==> src/rtl/inst_cache.sv <==
// inst_cache: direct-mapped, read-only instruction cache.
// A fetch that hits returns its instruction in the same cycle. A miss raises
// outStall and a refill FSM loads the whole line from backing memory, one
// word per mem_ready. Also provides a whole-cache invalidate (fence.i) and
// hit/miss statistics counters.
//
// Ports:
//   clock, reset      - clock; asynchronous active-low reset
//   addressInst       - byte fetch address (pc); bits [1:0] are ignored
//   outInst, outStall - fetched instruction (NOP while stalled), stall flag
//   invalidate        - clears every valid bit and abandons any refill
//   mem_req, mem_addr - refill word request and word-aligned address
//   mem_ready         - mem_rdata holds the requested word this cycle
//   mem_rdata         - refill data
//   hit_count         - number of fetch cycles that hit
//   miss_count        - number of line refills started
//
// state | meaning
// ------+--------------------------------------------------------
// IDLE  | serving hits; a miss latches the line and starts a refill
// FILL  | requesting words cnt = 0..WORDS-1 of the latched line
module inst_cache #(
   parameter int          INDEX_BITS  = 4,
   parameter int          OFFSET_BITS = 2,
   parameter logic [31:0] NOP         = 32'h0000_0013
) (
   input  logic        clock,
   input  logic        reset,
   input  logic [31:0] addressInst,
   output logic [31:0] outInst,
   output logic        outStall,
   input  logic        invalidate,
   output logic        mem_req,
   output logic [31:0] mem_addr,
   input  logic        mem_ready,
   input  logic [31:0] mem_rdata,
   output logic [31:0] hit_count,
   output logic [31:0] miss_count
);

   localparam int LINES    = 1 << INDEX_BITS;
   localparam int WORDS    = 1 << OFFSET_BITS;
   localparam int TAG_BITS = 30 - INDEX_BITS - OFFSET_BITS;

   localparam logic [0:0] IDLE = 1'b0;
   localparam logic [0:0] FILL = 1'b1;

   logic [0:0]             state;
   logic [LINES-1:0]       valid;
   logic [TAG_BITS-1:0]    tag_store [LINES];
   // Data is flattened so a word is addressed by {index, offset}.
   logic [31:0]            data [LINES*WORDS];

   logic [TAG_BITS-1:0]    fill_tag;
   logic [INDEX_BITS-1:0]  fill_index;
   logic [OFFSET_BITS-1:0] cnt;

   logic [OFFSET_BITS-1:0] offset;
   logic [INDEX_BITS-1:0]  index;
   logic [TAG_BITS-1:0]    tag;
   logic                   hit;
   logic                   last_word;
   logic                   word_done;
   logic                   unused_addr_bits;

   assign offset = addressInst[OFFSET_BITS+1:2];
   assign index  = addressInst[INDEX_BITS+OFFSET_BITS+1:OFFSET_BITS+2];
   assign tag    = addressInst[31:INDEX_BITS+OFFSET_BITS+2];
   assign unused_addr_bits = ^addressInst[1:0];

   // Hits are only served from IDLE, so the refill in progress never aliases
   // a partially written line as valid.
   assign hit      = (state == IDLE) && valid[index] && (tag_store[index] == tag);
   assign outStall = ~hit;
   assign outInst  = hit ? data[{index, offset}] : NOP;

   assign last_word = (cnt == {OFFSET_BITS{1'b1}});
   assign word_done = (state == FILL) && mem_ready;

   assign mem_req  = (state == FILL);
   assign mem_addr = (state == FILL) ? {fill_tag, fill_index, cnt, 2'b00} : 32'h0;

   always_ff @(posedge clock or negedge reset) begin
      if (!reset) begin
         state      <= IDLE;
         valid      <= '0;
         cnt        <= '0;
         fill_tag   <= '0;
         fill_index <= '0;
         hit_count  <= 32'h0;
         miss_count <= 32'h0;
      end else begin
         if (invalidate) begin
            // Abandons any refill; the half-written line simply stays invalid.
            valid <= '0;
            state <= IDLE;
            cnt   <= '0;
         end else begin
            case (state)
               IDLE: begin
                  if (!hit) begin
                     fill_tag   <= tag;
                     fill_index <= index;
                     cnt        <= '0;
                     miss_count <= miss_count + 32'd1;
                     state      <= FILL;
                  end
               end
               FILL: begin
                  if (mem_ready) begin
                     cnt <= cnt + 1'b1;
                     if (last_word) begin
                        valid[fill_index] <= 1'b1;
                        state             <= IDLE;
                     end
                  end
               end
            endcase
         end
         if (hit) begin
            hit_count <= hit_count + 32'd1;
         end
      end
   end

   // Storage arrays carry no reset; valid bits alone decide what is usable.
   always_ff @(posedge clock) begin
      if (word_done) begin
         data[{fill_index, cnt}] <= mem_rdata;
         if (last_word) begin
            tag_store[fill_index] <= fill_tag;
         end
      end
   end

endmodule

==> config.mk <==
export PLATFORM = ihp-sg13g2
export DESIGN_NAME = inst_cache
export DESIGN_NICKNAME = d
export VERILOG_FILES = /design/src/rtl/inst_cache.sv
export SDC_FILE = /design/constraint.sdc
export NUM_CORES = 2
export LEC_CHECK = 0
export BUFFER_PORTS_ARGS = -buffer_cell sg13g2_buf_2
export CAP_MARGIN = 10
export CORE_MARGIN = 20
export CORE_UTILIZATION = 60
export DETAILED_ROUTE_END_ITERATION = 10
export GPL_TIMING_DRIVEN = 0
export PLACE_DENSITY = 0.76
export SLEW_MARGIN = 25
export SYNTH_ARGS = -nofsm -noshare
export SYNTH_HDL_FRONTEND = slang
export SYNTH_SLANG_ARGS = --single-unit
==> constraint.sdc <==
create_clock -name clock -period 5.62 [get_ports clock]
set_input_delay 1.124 -clock clock [delete_from_list [all_inputs] [get_ports clock]]
set_output_delay 1.124 -clock clock [all_outputs]
set_load 0.01 [all_outputs]
==> results_dict.tcl <==
set metrics [dict create \
    fin_area_mm2 0.2565 \
    violations "fanout limit" \
    power_density_mw_per_mm2 184.4 \
    numCtsBuffers 399 \
    grt.overflow.total 0 \
    die_area_mm2 0.4056 \
    cts.htree.levels 6 \
    nNetsFinal 11110 \
    finalHoldViolations 0 \
    finalPower_uw 47300 \
    rows 157 \
    path_class "input pin to primary output" \
    portBuffers 136 \
    syn_inst 7339 \
    cts_buffer_depth 4 \
    max-vdd-ir-drop_mv 3.666 \
    gp_congestion 0.4909 \
    cp_max_fo 8 \
    grt_start_max_net_pins 17 \
    ys_seq_area_frac 0.5828 \
    syn_to_final_growth_pct 20.02 \
    ys_types 37 \
    path_clk_slew_ns 0.02 \
    fillCellCount 13450 \
    drt_iter0_markers 5967 \
    hpwlAfterDp_um 459100 \
    min_path_type "flip-flop to flip-flop" \
    cp-start-kind "input pin" \
    drcViolationCount 0 \
    first_global_vias 76570 \
    vias_per_cell 6.814 \
    fmax_ghz 0.1798 \
    gr-usage-all-layers 0.1795 \
    start_util 0.6037 \
    finalCriticalPeriod_ns 5.561 \
    hold_ws_ns 0.2890 \
    synth_warnings 1 \
    arrival_ns 4.44 \
    setup_viol 0 \
    fp.dieW_um 636.9 \
    setup.worst_path.end_class "primary output" \
    postSynthAreaPerCell_um2 29.12 \
    post-route-period-util 0.9896 \
    cts_tree "built" \
    worst_pin_slew_ns 0.8964 \
    clock_latency_ns 0.48 \
    drtPass1Iterations 5 \
    grt_pass1_wl_um 781200 \
    place_area_mm2 0.2379 \
    drv_fanout 2 \
    boundaryPins 198 \
    wirelength_um 584400 \
    drv_cap 0 \
    required_ns 4.50 \
    synthFlopType "dfrbpq_1" \
    status "complete, but fails checks" \
    clockRootBuffer "buf_16" \
    tap_cells 0 \
    wl_per_cell_um 52.93 \
    ant_nets 0 \
    maxSlewHeadroom 0.6425 \
    coreArea_mm2 0.3541 \
    cts_setup_buffers 0 \
    cts_hold_buffers 0 \
    die_height_um 636.9 \
    layout_commonest_cell "mux2_1" \
    synth_area_mm2 0.2137 \
    clock_skew_ns 0.01481 \
    drv_slew 0 \
    grt_antenna_before_repair 9 \
    final_cell_mix "mux2_1, dfrbpq_1, tiehi" \
    rsz0062_at_grt "yes" \
    ys_ff_latch 2543 \
    numClockSinks 2543 \
    dr_total_vias 75220 \
    p_leak_uw 8.055 \
    layout-drive-gt1-share 0.09051 \
]
==> critical path: stages <==
cell,delay (ns)
buf_8,0.07
buf_8,0.08
buf_2,0.18
inv_2,0.13
buf_4,0.14
buf_1,0.25
buf_2,0.16
buf_1,0.60
mux2_1,0.29
or4_1,0.19
or4_1,0.23
buf_4,0.18
buf_8,0.13
buf_1,0.22
nor2b_1,0.28
buf_2,0.16
==> metal layers <==
layer | up-vias | wire length (um) | global-route usage
Metal1 | 34890 | - | -
Metal2 | 37480 | 278500 | 0.4075
Metal3 | 2726 | 269100 | 0.2999
Metal4 | 126 | 33750 | 0.01821
Metal5 | - | 3057 | 0.002923
==> stage by stage <==
step,setup TNS [ns],setup WS (ns),utilization,cells
floorplan,0,1.824,-,9771
global placement,0,0.4271,0.6570,9907
detailed placement,-42.93,-1.619,0.6719,10640
CTS,-0.003985,-0.003985,0.7243,11040
global route,-0.3080,-0.06620,0.7245,11040
finish,0,0.05871,0.7245,11040
==> area by class of cell <==
type / count / area (um2) / area share
plain buffers: 901 / 8295 / 0.03234
repair buffers: 865 / 6840 / 0.02666
tie cells: 2434 / 17660 / 0.06886
clock buffers: 401 / 18190 / 0.07090
multi-input cells: 3867 / 80810 / 0.3150
diodes: 2 / 10.89 / 0.00004244
clock inverters: 1 / 5.443 / 0.00002122
flip-flops and latches: 2543 / 124600 / 0.4856
inverters: 26 / 143.3 / 0.0005587
==> cell families (layout without fill, tap and decap cells) <==
| logic type | after synthesis | in the layout | share of synthesized area |
|---|---|---|---|
| buffers and inverters | 927 | 2194 | 0.03923 |
| XOR/XNOR | 100 | 100 | 0.006791 |
| multiplexers | 3308 | 3308 | 0.3516 |
| AND/OR/NAND/NOR | 411 | 411 | 0.01721 |
| other | 2 | 2436 | 0.00006791 |
| flip-flops | 2543 | 2543 | 0.5828 |
| AO/OA/AOI/OAI | 48 | 48 | 0.002291 |
==> cells in the mapped netlist, types with 2 or more instances <==
cell	n	share of area
and3_1	12	0.00071
nor2_1	121	0.0041
nor3_1	22	0.00093
buf_2	259	0.011
buf_4	49	0.0033
or3_1	2	0.00012
xnor2_1	66	0.0045
and2_1	48	0.0020
nor4_2	2	0.00020
nand2b_1	19	0.00081
dfrbpq_1	2543	0.58
inv_1	25	0.00064
or2_1	14	0.00059
a21o_1	4	0.00024
nor2b_1	42	0.0018
mux2_1	2550	0.22
o21ai_1	9	0.00038
and4_1	8	0.00054
a21oi_1	25	0.0011
nand3_1	20	0.00085
nand4_1	29	0.0015
nand3b_1	2	0.00012
a221oi_1	6	0.00041
nand2_1	44	0.0015
buf_16	11	0.0023
mux4_1	758	0.14
nor4_1	20	0.0010
a22oi_1	4	0.00020
xor2_1	34	0.0023
buf_8	28	0.0031
or4_1	4	0.00027
buf_1	554	0.019
==> worst paths after layout <==
path	slack (ns)	endpoint	from	depth (start not counted)
worst max-delay path	0.06	outInst[17]	addressInst[5]	16
max in group asynchronous	3.05	valid[12]	reset	6
worst max register to register	2.25	data[3][25]	mem_req	13
worst min register to register	0.29	miss_count[31]	miss_count[31]	1
worst min-delay path	0.29	miss_count[31]	miss_count[31]	1
min in group asynchronous	0.85	fill_tag[20]	reset	1
==> power by group <==
part	internal [uW]	total [uW]	switching [uW]
sequential	27000	27600	637
clock	10400	16000	5610
combinational	2000	3690	1680
total	39400	47300	7930
==> flip-flops by register name (all words and copies together) (netlist names) <==
name / cells
miss_count: 32
valid: 16
fill_index: 4
fill_tag: 24
mem_req: 1
hit_count: 32
cnt: 2
data: 2048
tag_store: 384
==> what timing repair did <==
item,CTS,global route
endpoints found under the hold margin,0,0
endpoints found under the setup margin,33,27
gates resized for setup,125,17
No activity file was read; power rests on OpenSTA's default activity.
